$ cat config.mk
export PLATFORM = asap7
export DESIGN_NAME = arbitro_mem_flat
export DESIGN_NICKNAME = d
export VERILOG_FILES = /design/src/rtl/arbitro_mem_pkg.sv /design/src/rtl/arbitro_mem_if.sv /design/src/rtl/arbitro_rr.sv /design/src/rtl/arbitro_mem.sv /design/src/flat_wrapper.sv
export SDC_FILE = /design/constraint.sdc
export NUM_CORES = 1
export LEC_CHECK = 0
export BUFFER_PORTS_ARGS = -buffer_cell BUFx2_ASAP7_75t_R
export CAP_MARGIN = 20
export CORE_MARGIN = 1.2
export CORE_UTILIZATION = 45
export CORNER = WC
export DETAILED_ROUTE_END_ITERATION = 8
export PLACE_DENSITY = 0.75
export SKIP_CTS_REPAIR_TIMING = 1
export SLEW_MARGIN = 25
export SYNTH_ARGS = -nofsm -noshare
export SYNTH_HDL_FRONTEND = slang
export SYNTH_HIERARCHICAL = 1
export SYNTH_MINIMUM_KEEP_SIZE = 0
export SYNTH_SLANG_ARGS = --single-unit
$ cat constraint.sdc
# times in ps, capacitances in fF
create_clock -name clock -period 670 [get_ports clock]
set_clock_uncertainty 15 [all_clocks]
set_input_delay 0 -clock clock [delete_from_list [all_inputs] [get_ports clock]]
set_output_delay 0 -clock clock [all_outputs]
set_load 1 [all_outputs]
$ cat src/rtl/arbitro_mem_pkg.sv
// Shared definitions for the bancoMem two-port arbiter: bus widths and FSM encoding.
package arbitro_mem_pkg;

    localparam int DEF_ADDR_W = 8;
    localparam int DEF_DATA_W = 8;

    localparam logic [1:0] ST_IDLE   = 2'd0;
    localparam logic [1:0] ST_ACCESS = 2'd1;
    localparam logic [1:0] ST_RESP   = 2'd2;

    typedef enum logic [1:0] {
        IDLE   = ST_IDLE,
        ACCESS = ST_ACCESS,
        RESP   = ST_RESP
    } state_t;

endpackage

$ cat src/rtl/arbitro_mem_if.sv
// Requester-side handshake bundle for both arbiter ports; master = requesters, slave = arbiter.
interface arbitro_mem_if
    import arbitro_mem_pkg::*;
#(
    parameter int ADDR_W = DEF_ADDR_W,
    parameter int DATA_W = DEF_DATA_W
) ();

    logic              req0;
    logic              we0;
    logic [ADDR_W-1:0] addr0;
    logic [DATA_W-1:0] wdata0;
    logic              gnt0;
    logic              rvalid0;
    logic [DATA_W-1:0] rdata0;

    logic              req1;
    logic              we1;
    logic [ADDR_W-1:0] addr1;
    logic [DATA_W-1:0] wdata1;
    logic              gnt1;
    logic              rvalid1;
    logic [DATA_W-1:0] rdata1;

    modport master (
        output req0, we0, addr0, wdata0,
        input  gnt0, rvalid0, rdata0,
        output req1, we1, addr1, wdata1,
        input  gnt1, rvalid1, rdata1
    );

    modport slave (
        input  req0, we0, addr0, wdata0,
        output gnt0, rvalid0, rdata0,
        input  req1, we1, addr1, wdata1,
        output gnt1, rvalid1, rdata1
    );

endinterface

$ cat src/rtl/arbitro_rr.sv
// Combinational 2-way winner pick; winner is only meaningful when a request is present.
module arbitro_rr (
    input  logic req0,
    input  logic req1,
    input  logic last,
    input  logic rr_en,
    output logic winner
);

    // On a tie the port not granted last wins, unless fixed priority is selected.
    always_comb begin
        winner = 1'b0;
        if (req0 && req1) begin
            winner = rr_en ? ~last : 1'b0;
        end else if (req1) begin
            winner = 1'b1;
        end
    end

endmodule

$ cat src/rtl/arbitro_mem.sv
// Arbiter and sequencer sharing the single-port bancoMem between two requesters.
module arbitro_mem
    import arbitro_mem_pkg::*;
#(
    parameter int ADDR_W = DEF_ADDR_W,
    parameter int DATA_W = DEF_DATA_W,
    parameter bit RR_EN  = 1'b1
) (
    input  logic              clock,
    input  logic              reset,
    arbitro_mem_if.slave      bus,
    output logic [ADDR_W-1:0] mem_endereco,
    output logic [DATA_W-1:0] mem_dado,
    output logic              mem_lerMem,
    output logic              mem_EscreverMem,
    input  logic [DATA_W-1:0] mem_out
);

    state_t            state_q, state_d;
    logic              we_q, we_d;
    logic              win_q, win_d;
    logic              last_q, last_d;
    logic              gnt0_q, gnt0_d, gnt1_q, gnt1_d;
    logic              rvalid0_q, rvalid0_d, rvalid1_q, rvalid1_d;
    logic [DATA_W-1:0] rdata0_q, rdata0_d, rdata1_q, rdata1_d;
    logic [ADDR_W-1:0] addr_q, addr_d;
    logic [DATA_W-1:0] dado_q, dado_d;
    logic              ler_q, ler_d, esc_q, esc_d;
    logic              winner;

    arbitro_rr u_rr (
        .req0   (bus.req0),
        .req1   (bus.req1),
        .last   (last_q),
        .rr_en  (RR_EN),
        .winner (winner)
    );

    // Next-state and next-output logic; every output is registered, so grants and
    // strobes for an access are computed while still in IDLE.
    always_comb begin
        state_d   = state_q;
        we_d      = we_q;
        win_d     = win_q;
        last_d    = last_q;
        addr_d    = addr_q;
        dado_d    = dado_q;
        rdata0_d  = rdata0_q;
        rdata1_d  = rdata1_q;
        gnt0_d    = 1'b0;
        gnt1_d    = 1'b0;
        rvalid0_d = 1'b0;
        rvalid1_d = 1'b0;
        ler_d     = 1'b0;
        esc_d     = 1'b0;

        case (state_q)
            IDLE: begin
                if (bus.req0 || bus.req1) begin
                    win_d   = winner;
                    last_d  = winner;
                    we_d    = winner ? bus.we1    : bus.we0;
                    addr_d  = winner ? bus.addr1  : bus.addr0;
                    dado_d  = winner ? bus.wdata1 : bus.wdata0;
                    gnt0_d  = ~winner;
                    gnt1_d  = winner;
                    esc_d   = we_d;
                    ler_d   = ~we_d;
                    state_d = ACCESS;
                end
            end
            ACCESS: begin
                state_d = we_q ? IDLE : RESP;
            end
            RESP: begin
                if (win_q) begin
                    rdata1_d  = mem_out;
                    rvalid1_d = 1'b1;
                end else begin
                    rdata0_d  = mem_out;
                    rvalid0_d = 1'b1;
                end
                state_d = IDLE;
            end
            default: begin
                state_d = IDLE;
            end
        endcase
    end

    // Reset pointer to 1 so port 0 takes the first tie.
    always_ff @(posedge clock or posedge reset) begin
        if (reset) begin
            state_q   <= IDLE;
            we_q      <= 1'b0;
            win_q     <= 1'b0;
            last_q    <= 1'b1;
            gnt0_q    <= 1'b0;
            gnt1_q    <= 1'b0;
            rvalid0_q <= 1'b0;
            rvalid1_q <= 1'b0;
            rdata0_q  <= '0;
            rdata1_q  <= '0;
            addr_q    <= '0;
            dado_q    <= '0;
            ler_q     <= 1'b0;
            esc_q     <= 1'b0;
        end else begin
            state_q   <= state_d;
            we_q      <= we_d;
            win_q     <= win_d;
            last_q    <= last_d;
            gnt0_q    <= gnt0_d;
            gnt1_q    <= gnt1_d;
            rvalid0_q <= rvalid0_d;
            rvalid1_q <= rvalid1_d;
            rdata0_q  <= rdata0_d;
            rdata1_q  <= rdata1_d;
            addr_q    <= addr_d;
            dado_q    <= dado_d;
            ler_q     <= ler_d;
            esc_q     <= esc_d;
        end
    end

    assign bus.gnt0        = gnt0_q;
    assign bus.gnt1        = gnt1_q;
    assign bus.rvalid0     = rvalid0_q;
    assign bus.rvalid1     = rvalid1_q;
    assign bus.rdata0      = rdata0_q;
    assign bus.rdata1      = rdata1_q;
    assign mem_endereco    = addr_q;
    assign mem_dado        = dado_q;
    assign mem_lerMem      = ler_q;
    assign mem_EscreverMem = esc_q;

endmodule

$ cat src/flat_wrapper.sv
// flat-port wrapper written by rule: the top's interface ports become plain ports
module arbitro_mem_flat import arbitro_mem_pkg::*;
#(
    parameter int ADDR_W = DEF_ADDR_W,
    parameter int DATA_W = DEF_DATA_W,
    parameter bit RR_EN  = 1'b1
)
  (clock, reset, mem_endereco, mem_dado, mem_lerMem, mem_EscreverMem, mem_out, bus_req0, bus_we0, bus_addr0, bus_wdata0, bus_gnt0, bus_rvalid0, bus_rdata0, bus_req1, bus_we1, bus_addr1, bus_wdata1, bus_gnt1, bus_rvalid1, bus_rdata1);
  arbitro_mem_if #(.ADDR_W(ADDR_W), .DATA_W(DATA_W)) bus_i ();
  input  logic clock;
  input  logic reset;
  output logic [ADDR_W-1:0] mem_endereco;
  output logic [DATA_W-1:0] mem_dado;
  output logic mem_lerMem;
  output logic mem_EscreverMem;
  input  logic [DATA_W-1:0] mem_out;
  input wire logic [$bits(bus_i.req0)-1:0] bus_req0;
  input wire logic [$bits(bus_i.we0)-1:0] bus_we0;
  input wire logic [$bits(bus_i.addr0)-1:0] bus_addr0;
  input wire logic [$bits(bus_i.wdata0)-1:0] bus_wdata0;
  output wire logic [$bits(bus_i.gnt0)-1:0] bus_gnt0;
  output wire logic [$bits(bus_i.rvalid0)-1:0] bus_rvalid0;
  output wire logic [$bits(bus_i.rdata0)-1:0] bus_rdata0;
  input wire logic [$bits(bus_i.req1)-1:0] bus_req1;
  input wire logic [$bits(bus_i.we1)-1:0] bus_we1;
  input wire logic [$bits(bus_i.addr1)-1:0] bus_addr1;
  input wire logic [$bits(bus_i.wdata1)-1:0] bus_wdata1;
  output wire logic [$bits(bus_i.gnt1)-1:0] bus_gnt1;
  output wire logic [$bits(bus_i.rvalid1)-1:0] bus_rvalid1;
  output wire logic [$bits(bus_i.rdata1)-1:0] bus_rdata1;
  assign bus_i.req0 = bus_req0;
  assign bus_i.we0 = bus_we0;
  assign bus_i.addr0 = bus_addr0;
  assign bus_i.wdata0 = bus_wdata0;
  assign bus_gnt0 = bus_i.gnt0;
  assign bus_rvalid0 = bus_i.rvalid0;
  assign bus_rdata0 = bus_i.rdata0;
  assign bus_i.req1 = bus_req1;
  assign bus_i.we1 = bus_we1;
  assign bus_i.addr1 = bus_addr1;
  assign bus_i.wdata1 = bus_wdata1;
  assign bus_gnt1 = bus_i.gnt1;
  assign bus_rvalid1 = bus_i.rvalid1;
  assign bus_rdata1 = bus_i.rdata1;
  arbitro_mem #(.ADDR_W(ADDR_W), .DATA_W(DATA_W), .RR_EN(RR_EN)) u_core (.clock(clock), .reset(reset), .bus(bus_i), .mem_endereco(mem_endereco), .mem_dado(mem_dado), .mem_lerMem(mem_lerMem), .mem_EscreverMem(mem_EscreverMem), .mem_out(mem_out));
endmodule
---- Yosys cells after proc, flatten, opt, wreduce, memory -nomap -nowiden ----
Index checks and enable logic that the tools add are counted.
storage, ports and cells
  output and inout bits ................... 38
  word-level logic and storage cells ...... 47
  register bits ........................... 43
cells by class
  multiplexer cells ....................... 20
  bitwise gates (word level) .............. 4
  reduce and logical (&&, ||, !) cells .... 6
  equality and inequality tests ........... 3
operators by type and width
  operator                                                         number
  8-bit two-way mux                                                2
  1-bit two-way mux                                                15
  2-bit AND reduction                                              3
  2-bit two-way mux                                                2
  1-bit inverter                                                   4
  2-bit case mux with 2 select lines                               1
  2-bit by 1-bit == test with 1-bit output, second input constant  1
  2-bit == test, second input constant                             1
  2-bit zero test                                                  1
  2-bit by 1-bit != test with 1-bit output, second input constant  1
  1-bit logical AND                                                1
  1-bit logical OR                                                 1

---- Depth between registers and ports, before layout ----
Gate-level depths: netlist (run 1).
  depth in word-level cells ............... 6
  gate-level depth with buffers ........... 8
  gate-level depth less buffers ........... 6

---- Hierarchy ----
The synthesis (run 1) kept the hierarchy.
by module, submodules not included
  module       cells an instance  instances  area an instance (um^2)
  arbitro_mem  225                1          30.793
  arbitro_rr   3                  1          0.321

---- Worst setup path before layout (run 1) ----
OpenSTA, ideal clock, no wires.
  kind .................................... register to register
  start ................................... reg u_core.last_q
  end ..................................... reg u_core.addr_q[6] (netlist: u_core/mem_endereco[6])
  clock period less this slack ............ 401.8 ps
  stages on the path, launching flop included .. 9
  slack ................................... 268.2 ps
  arrival ................................. 349.0 ps
  buffers on the path ..................... 2
  cells stage by stage .................... DFFASRHQNx1 -> INVx1 -> OAI21x1 -> AND2x4 -> BUFx2 -> BUFx3 -> NAND2x1 -> OA211x2 -> AOI21x1
between the ends
  word-level cells in the longest chain between the ends .. 3
RTL lines
  what                     line                text
  start, declared          arbitro_mem.sv:22   logic last_q, last_d;
  start signal, assigned   arbitro_mem.sv:112  last_q <= last_d;
  1-bit inverter           arbitro_rr.sv:14    winner = rr_en ? ~last : 1'b0;
  1-bit two-way mux        arbitro_rr.sv:13    if (req0 && req1) begin
  named net u_core.winner  arbitro_mem.sv:29   logic winner;
  8-bit two-way mux        arbitro_mem.sv:63   addr_d = winner ? bus.addr1 : bus.addr0;
  end signal, assigned     arbitro_mem.sv:119  addr_q <= addr_d;
  end, declared            arbitro_mem.sv:26   logic [ADDR_W-1:0] addr_q, addr_d;
The timed path passes the listed nets, and every way through them passes these cells.
A chain may end at the register's enable or synchronous reset.

---- Worst setup path after layout (run 1) ----
  start ................................... reg u_core.state_q[1]
  end ..................................... reg u_core.dado_q[6] (netlist: u_core/mem_dado[6])
between the ends
  word-level cells in the longest chain between the ends .. 2
RTL lines
  what                           line                text
  start, declared                arbitro_mem.sv:19   state_t state_q, state_d;
  start signal, assigned         arbitro_mem.sv:109  state_q <= state_d;
  2-bit zero test                arbitro_mem.sv:57   case (state_q)
  2-bit AND reduction (no line)  n/a
  end signal, assigned           arbitro_mem.sv:120  dado_q <= dado_d;
  end, declared                  arbitro_mem.sv:27   logic [DATA_W-1:0] dado_q, dado_d;
Every way passes these cells.

==> impl_results.md, run 1 <==
* Status: complete, but fails checks
* Failing checks: negative hold slack
* Max-cap violations at 0
* Antenna cell count at 0
* GR Layer Usage M3 at 12.1%
* Post-synthesis compound-gate area fraction at 19.8%
* R2r worst-path depth at 7
* CP Max Fanout at 21
* Routed Antenna Nets at 0
* Commonest non-fill, non-tap cell in the layout: BUFx2
* Reg2reg end: u_core/mem_dado[6]
* Die ar. at 115 um^2
* HPWL after DPL at 477 um
* Post-DR wirelength/cell at 1.45 um
* First-pass GRT wire length at 954 um
* Syn avg cell area at 0.136 um^2
* Period utilization at 92.8%
* Hold slack at -37.8 ps
* DIE WIDTH at 10.7 um
* Longest Clk Path Bufs at 2
* Net switching power at 108 uW
* Most used routing layer: M2
* Setup total negative slack at 0 ps
* WP data arrival at 663 ps
* Total wire length at 737 um
* XOR/XNOR share of the synthesized area at 0%
* Clock power frac at 9.2%
* Hold Path End: u_core/bus.rdata0[7]
* Gpl congestion at 0.599
* Critical path launch point type: flop
* Sequential fraction of the synthesis area at 52.4%
* Synth Cell Area at 31.1 um^2
* Starting Density at 46.5%
* Largest net degree at the start of global routing at 38
* Worst Hold Depth at 4
* Post-synth top area cell: DFFASRHQNx1
* Sequential power share at 42.0%
* Final Setup Violations at 0
* Row cnt at 30
* Drt drc at 0
* Slew margin rel. at 42.3%
* CTS tree: done
* Slew Limit Fails at 0
* Clk pin slew, worst setup/hold paths at 63 ps
* Commonest cells after routing, fill and taps aside: BUFx2 (190), INVx1 (67), TIEHIx1 (44)
* Grt total ovfl at 0
* Hold Path Origin: mem_out[7]
* Cell chosen for the clock root: BUFx2
* M4 Usage GRT at 4.52%
* Slew @ Worst Pin at 185 ps
* M2 Resource Use GR at 13.0%
* Io pins at 84
* Cells after Synth at 228
* HP Class: in2reg
* 1st-iter DRT viols at 59
* Input/output buffers at 83
* Power Density at 6240 mW/mm^2
* Total Routing Usage GR at 6.52%
* First-pass DRT Iterations at 4
* Yosys reg bits at 43
* Worst skew pair latency at 83 ps
* Total vias in the final route at 2,751
* Final hold vios at 19
* Clock period minus worst slack at 622 ps
* Std-Cell Core Area at 66.9 um^2
* Area growth, synth to finish at 52.6%
* Vias in the first global route at 2,246
* Count of cell types in the netlist at 20
* Reg2reg start: u_core/state_q[1]
* Max VDD drop at 1.64 mV
* Proportion of layout cells with a drive suffix above 1 at 50.9%
* Vias per Instance at 5.42
* Yosys top cell area share at 52.4%
* H-tree depth at 2
* Unrepaired setup endpoints after global routing: no
* Top cells by area, synth: DFFASRHQNx1 (52%), AOI21x1 (10%), INVx1 (9.6%), OA211x2 (6.4%), NAND2x1 (4.8%)
* Final core utilization at 71.0%
* Inserted Clock Buffers at 5
* Crit Path Category: reg2reg
* R2r setup slk at 48 ps
* P_int at 188 uW
* Die H at 10.7 um
* Max frequency at 1.61 GHz
* Clk sink count at 43
* Comb pwr share at 48.8%
* Leakage power at 439 nW
* CP Capture Type: flop
* Worst path required time at 711 ps
* Adder-cell area share of the yosys netlist at 0%
* Simple-gate share of the synthesized area at 13.0%
* Switching Share at 36.5%
* Place WS at 132 ps
* Layout net count at 493
* Largest family of logic cells by synthesized area: compound AO/OA/AOI/OAI gates
* Final worst-path setup slack at 48.0 ps
* Yosys warning count at 34
## worst max-delay path, cell delays in order (launching register included)
cell and delay, ps:
DFFASRHQNx1 150, INVx2 55, OR3x2 103, INVx2 86
OA211x2 85, BUFx2 33, AOI21x1 18, BUFx2 35
## per-layer routing
metal,routed length (um),part of all wire (%)
M2,238,32
M3,370,50
M4,94,13
M5,34,4.6
M6,0,0
M7,0,0
## power by group through the flow
| stage | Sequential (mW) | Combinational (mW) | Clock, mW |
|---|---|---|---|
| 3_3_place_gp | 0.126 | 0.113 | 0 |
| 6_report | 0.125 | 0.145 | 0.0271 |
| 4_1_cts | 0.124 | 0.114 | 0.0276 |
| 5_1_grt | 0.127 | 0.153 | 0.0296 |
| 3_5_place_dp | 0.126 | 0.114 | 0 |
| 2_1_floorplan | 0.118 | 0.0916 | 0 |
## sequential cells by signal, summed over array words and instances (netlist names)
register,flops
u_core/last_q,1
u_core/mem_EscreverMem,1
u_core/mem_lerMem,1
u_core/bus.rdata1,8
u_core/bus.rvalid1,1
u_core/bus.rdata0,8
u_core/bus.rvalid0,1
u_core/we_q,1
u_core/mem_dado,8
u_core/bus.gnt0,1
u_core/mem_endereco,8
u_core/win_q,1
u_core/state_q,2
u_core/bus.gnt1,1
## area by class of cell
class	instances	area, um^2
multi-input combinational	96	10.2
inverter	72	3.22
tap	60	1.75
clock buffer	5	0.365
clock inverter	3	0.233
sequential	43	16.3
tie	44	1.92
timing repair buffer	185	13.5
fill	355	19.4
## worst max path at each step
| stage | slack [ps] | start | to | cells past startpoint |
|---|---|---|---|---|
| 2_1_floorplan | 268 | u_core/last_q | u_core/mem_endereco[6] | 8 |
| 3_3_place_gp | 136 | u_core/state_q[0] | u_core/we_q | 5 |
| 3_5_place_dp | 132 | u_core/state_q[1] | u_core/mem_endereco[3] | 5 |
| 4_1_cts | 121 | u_core/state_q[1] | u_core/mem_dado[4] | 5 |
| 5_1_grt | 31 | u_core/state_q[1] | u_core/mem_dado[6] | 7 |
| 6_report | 48 | u_core/state_q[1] | u_core/mem_dado[6] | 7 |
## metrics by stage
stage | std cells | cell area, um^2 | power, mW
after global routing | 508 | 47.5 | 0.309
after global placement | 399 | 39.5 | 0.238
after floorplan | 271 | 33.0 | 0.209
final | 508 | 47.5 | 0.296
after CTS | 407 | 40.1 | 0.266
after detailed placement | 399 | 39.5 | 0.240
## logic make-up after synthesis
family / count (synthesis)
flops: 43
simple gates: 42
buf+inv: 88
compound gates: 54
other cells: 1
## cell usage after synthesis
master / number
AND2x2: 1
AND2x4: 2
AND3x1: 2
AND4x1: 8
AOI21x1: 27
BUFx2: 11
BUFx3: 3
BUFx6f: 2
DFFASRHQNx1: 43
INVx1: 68
INVx2: 4
NAND2x1: 17
NOR2x1: 2
OA211x2: 17
OA21x2: 9
OAI21x1: 1
OR3x1: 1
OR3x2: 1
OR4x1: 8
TIEHIx1: 1
No activity file was read; power rests on OpenSTA's default activity.
==> inputs of run 2 (changes only) <==
- REMOVE_ABC_BUFFERS: unset -> 1
==> impl_results.md, run 2 (synthesis gave the netlist of run 1 again) <==
* Final hold vios at 0
* Cells after DPL at 399
* WP data arrival at 655 ps
* H-tree depth at 2
* Antenna cell count at 0
* Largest net degree at the start of global routing at 38
* Worst skew pair latency at 79 ps
* Leakage power at 436 nW
* Area occupied by registers at 16.3 um^2
* Final Setup Violations at 0
* Area growth, synth to finish at 52.1%
* Input/output buffers at 83
* Commonest cells after routing, fill and taps aside: BUFx2 (191), INVx1 (67), TIEHIx1 (44)
* Power Density at 6190 mW/mm^2
* Finished Layout Cells at 506
* Drt drc at 0
* Clk sink count at 43
* Commonest non-fill, non-tap cell in the layout: BUFx2
* Proportion of layout cells with a drive suffix above 1 at 50.7%
* First-pass GRT wire length at 955 um
* Starting Density at 46.5%
* Total vias in the final route at 2,731
* Post-DR wirelength/cell at 1.47 um
* Total Routing Usage GR at 6.58%
* Std-Cell Core Area at 66.9 um^2
* Unrepaired setup endpoints after global routing: no
* CP Capture Type: flop
* Row cnt at 30
* Io pins at 84
* Cell chosen for the clock root: BUFx2
* Vias per Instance at 5.40
* Slew Limit Fails at 0
* Die H at 10.7 um
* Vias in the first global route at 2,142
* Power consumption at 293 uW
* Max-cap violations at 0
* Worst path required time at 706 ps
* Status: finished clean
* Slew margin rel. at 42.9%
* HPWL after DPL at 474 um
* Clk pin slew, worst setup/hold paths at 54 ps
* HP Class: in2reg
* Grt total ovfl at 0
* Max frequency at 1.62 GHz
* Longest Clk Path Bufs at 2
* CP Max Fanout at 21
* Max VDD drop at 1.73 mV
* Total wire length at 743 um
* Gpl congestion at 0.548
* Final core utilization at 70.7%
* CTS tree: done
* 1st-iter DRT viols at 70
* Slew @ Worst Pin at 183 ps
* Die ar. at 115 um^2
* Multi-input gate area at 10.2 um^2
* Fill cells at 351
* Routed Antenna Nets at 0
* Layout net count at 493
* Inserted Clock Buffers at 5
* Crit Path Category: reg2reg
* First-pass DRT Iterations at 3
* Critical path launch point type: flop
* Period utilization at 92.4%
* Clock period minus worst slack at 619 ps
* Setup total negative slack at 0 ps
* DIE WIDTH at 10.7 um
==> run 2: changes by cell type in the layout (fill, tap and decap cells not counted), sizes merged <==
cell and change:
BUF +1, INV -3
==> run 2: layout make-up <==
class,count,share of cell area (%)
Sequential cell,43,34.4
Timing Repair Buffer,185,28.5
Multi-Input combinational cell,96,21.6
Inverter,72,6.81
Tie cell,44,4.07
Tap cell,60,3.70
Clock buffer,6,0.924
==> run 2: metal layers <==
metal  track usage, %  routed length, um
M7                  0                  0
M6                  0                  0
M5               2.46                 23
M4               5.24                 95
M3               12.1                381
M2               12.8                242
==> run 2: final timing paths <==
path,from,endpoint,slack (ps),cells past startpoint
max,u_core/state_q[0],u_core/mem_dado[2],51,7
min,bus_wdata0[0],u_core/mem_dado[0],2,6
max reg2reg,u_core/state_q[0],u_core/mem_dado[2],51,7
min reg2reg,u_core/we_q,u_core/we_q,67,1
max in group asynchronous,reset,u_core/bus.rdata1[1],489,8
min in group asynchronous,reset,u_core/last_q,25,7
==> run 2: power breakdown <==
part / internal (mW) / total, mW / switching (mW)
sequential: 0.101 / 0.125 / 0.0232
combinational: 0.0786 / 0.144 / 0.0650
clock: 0.00714 / 0.0244 / 0.0172
==> run 2: metrics by stage <==
step	setup slack [ps]	hold WS [ps]	cell area, um^2
6_report	50.9	1.58	47.3
5_1_grt	31.7	-1.30	47.3
4_1_cts	119	-65.5	40.0
3_5_place_dp	127	33.5	39.5
3_3_place_gp	135	32.5	39.5
2_1_floorplan	185	15.3	31.6
==> run 2: critical path: stages, from the launching register on <==
cell	delay [ps]
DFFASRHQNx1	147
INVx2	56
OR3x2	108
INVx2	85
OA211x2	85
BUFx2	33
AOI21x1	18
BUFx2	35
==> inputs of run 3 (changes only) <==
- PLACE_DENSITY: 0.75 -> 0.81
==> impl_results.md, run 3 (synthesis gave the netlist of run 1 again) <==
* Leakage power at 442 nW
* Failing checks: negative hold slack
* Vias in the first global route at 2,203
* Post-DR wirelength/cell at 1.50 um
* Setup total negative slack at 0 ps
* Commonest cells after routing, fill and taps aside: BUFx2 (191), INVx1 (67), TIEHIx1 (44)
* DIE WIDTH at 10.7 um
* Slowest stage delay, CP at 150 ps
* Vias per Instance at 5.49
* Critical-path cell list: INVx2, OR3x2, INVx2, OA211x2, BUFx2, AOI21x1, BUFx2
* CP Max Fanout at 21
* Critical path buffers and inverters at 4
* HPWL after DPL at 491 um
* Worst path required time at 711 ps
* Unrepaired setup endpoints after global routing: no
* HP Class: in2reg
* CP top delay family: buffers and inverters
* Die ar. at 115 um^2
* Max-cap violations at 0
* Largest net degree at the start of global routing at 38
* Area growth, synth to finish at 53.2%
* Commonest non-fill, non-tap cell in the layout: BUFx2
* Antenna cell count at 0
* Gpl congestion at 0.566
* Crit Path Category: reg2reg
* Hold slack at -0.479 ps
* 1st-iter DRT viols at 51
* Power Density at 6340 mW/mm^2
* Std-Cell Core Area at 66.9 um^2
* Slew @ Worst Pin at 184 ps
* Routed Antenna Nets at 0
* Critical path launch point type: flop
* Layout net count at 493
* Slowest CP cell: DFFASRHQNx1
* Longest Clk Path Bufs at 2
* Final Setup Violations at 0
* R2r setup slk at 58 ps
* Total Routing Usage GR at 6.77%
* CTS tree: done
* Multi-input gate area at 10.2 um^2
* Clock period minus worst slack at 612 ps
* Row cnt at 30
* H-tree depth at 2
* Status: complete, but fails checks
* Drt drc at 0
* Area occupied by registers at 16.3 um^2
* WP data arrival at 653 ps
* Clk sink count at 43
* Grt total ovfl at 0
* Proportion of layout cells with a drive suffix above 1 at 50.9%
* Starting Density at 46.5%
* Io pins at 84
* Input/output buffers at 83
* Cell chosen for the clock root: BUFx2
* Total vias in the final route at 2,788
* Fill cells at 315
* Worst skew pair latency at 81 ps
* Die H at 10.7 um
* Slew margin rel. at 42.4%
* Inserted Clock Buffers at 5
* Max frequency at 1.63 GHz
* CP Capture Type: flop
* Clk pin slew, worst setup/hold paths at 58 ps
* Max VDD drop at 2.04 mV
* Period utilization at 91.3%
* First-pass GRT wire length at 979 um
* Final hold vios at 1
* Slew Limit Fails at 0
* Total wire length at 763 um
* First-pass DRT Iterations at 4
[run 3: changes by cell type in the layout (fill, tap and decap cells not counted), sizes merged]
cell,change
BUF,+2
[run 3: final cells by class]
cell class	instances	area share, %
clock buffers	8	1.65
multi-input cells	96	21.4
repair buffers	185	28.3
flip-flops and latches	43	34.2
tie cells	44	4.04
well taps	60	3.67
inverters	72	6.76
[run 3: report_power, final]
part / leakage [nW] / switching, mW / internal [mW]
registers: 109 / 0.0233 / 0.101
clock network: 12.3 / 0.0181 / 0.0149
logic: 321 / 0.0657 / 0.0787
total: 442 / 0.107 / 0.195
[run 3: worst paths after layout]
| check | start | end | cells past startpoint |
|---|---|---|---|
| worst min register to register | u_core/we_q | u_core/we_q | 1 |
| worst max-delay path | u_core/state_q[1] | u_core/mem_dado[6] | 7 |
| worst min-delay path | bus_wdata1[3] | u_core/mem_dado[3] | 6 |
| min in group asynchronous | reset | u_core/state_q[0] | 6 |
| max in group asynchronous | reset | u_core/last_q | 6 |
| worst max register to register | u_core/state_q[1] | u_core/mem_dado[6] | 7 |
[run 3: tightest hold or removal path, cell delays in order]
cell	delay, ps
BUFx2	23
NAND2x1	12
OA211x2	32
BUFx2	25
AOI21x1	10
BUFx2	26
[run 3: metrics by stage]
stage	power, mW	std cells	instance area (um^2)	worst slack, ps	util (%)
2_1_floorplan	0.199	255	31.6	185	-
3_3_place_gp	0.238	399	39.5	138	59.1
3_5_place_dp	0.241	399	39.5	128	59.1
4_1_cts	0.273	407	40.3	119	60.2
5_1_grt	0.315	508	47.7	38.8	71.2
6_report	0.302	508	47.7	58.1	71.2
[run 3: metal layers]
layer,GRT usage [%],wire (um),vias to the layer above
M1,-,-,1095
M2,13.6,239,1458
M3,12.3,392,199
M4,5.27,103,36
M5,2.27,28,0
M6,0,0,0
M7,0,0,-
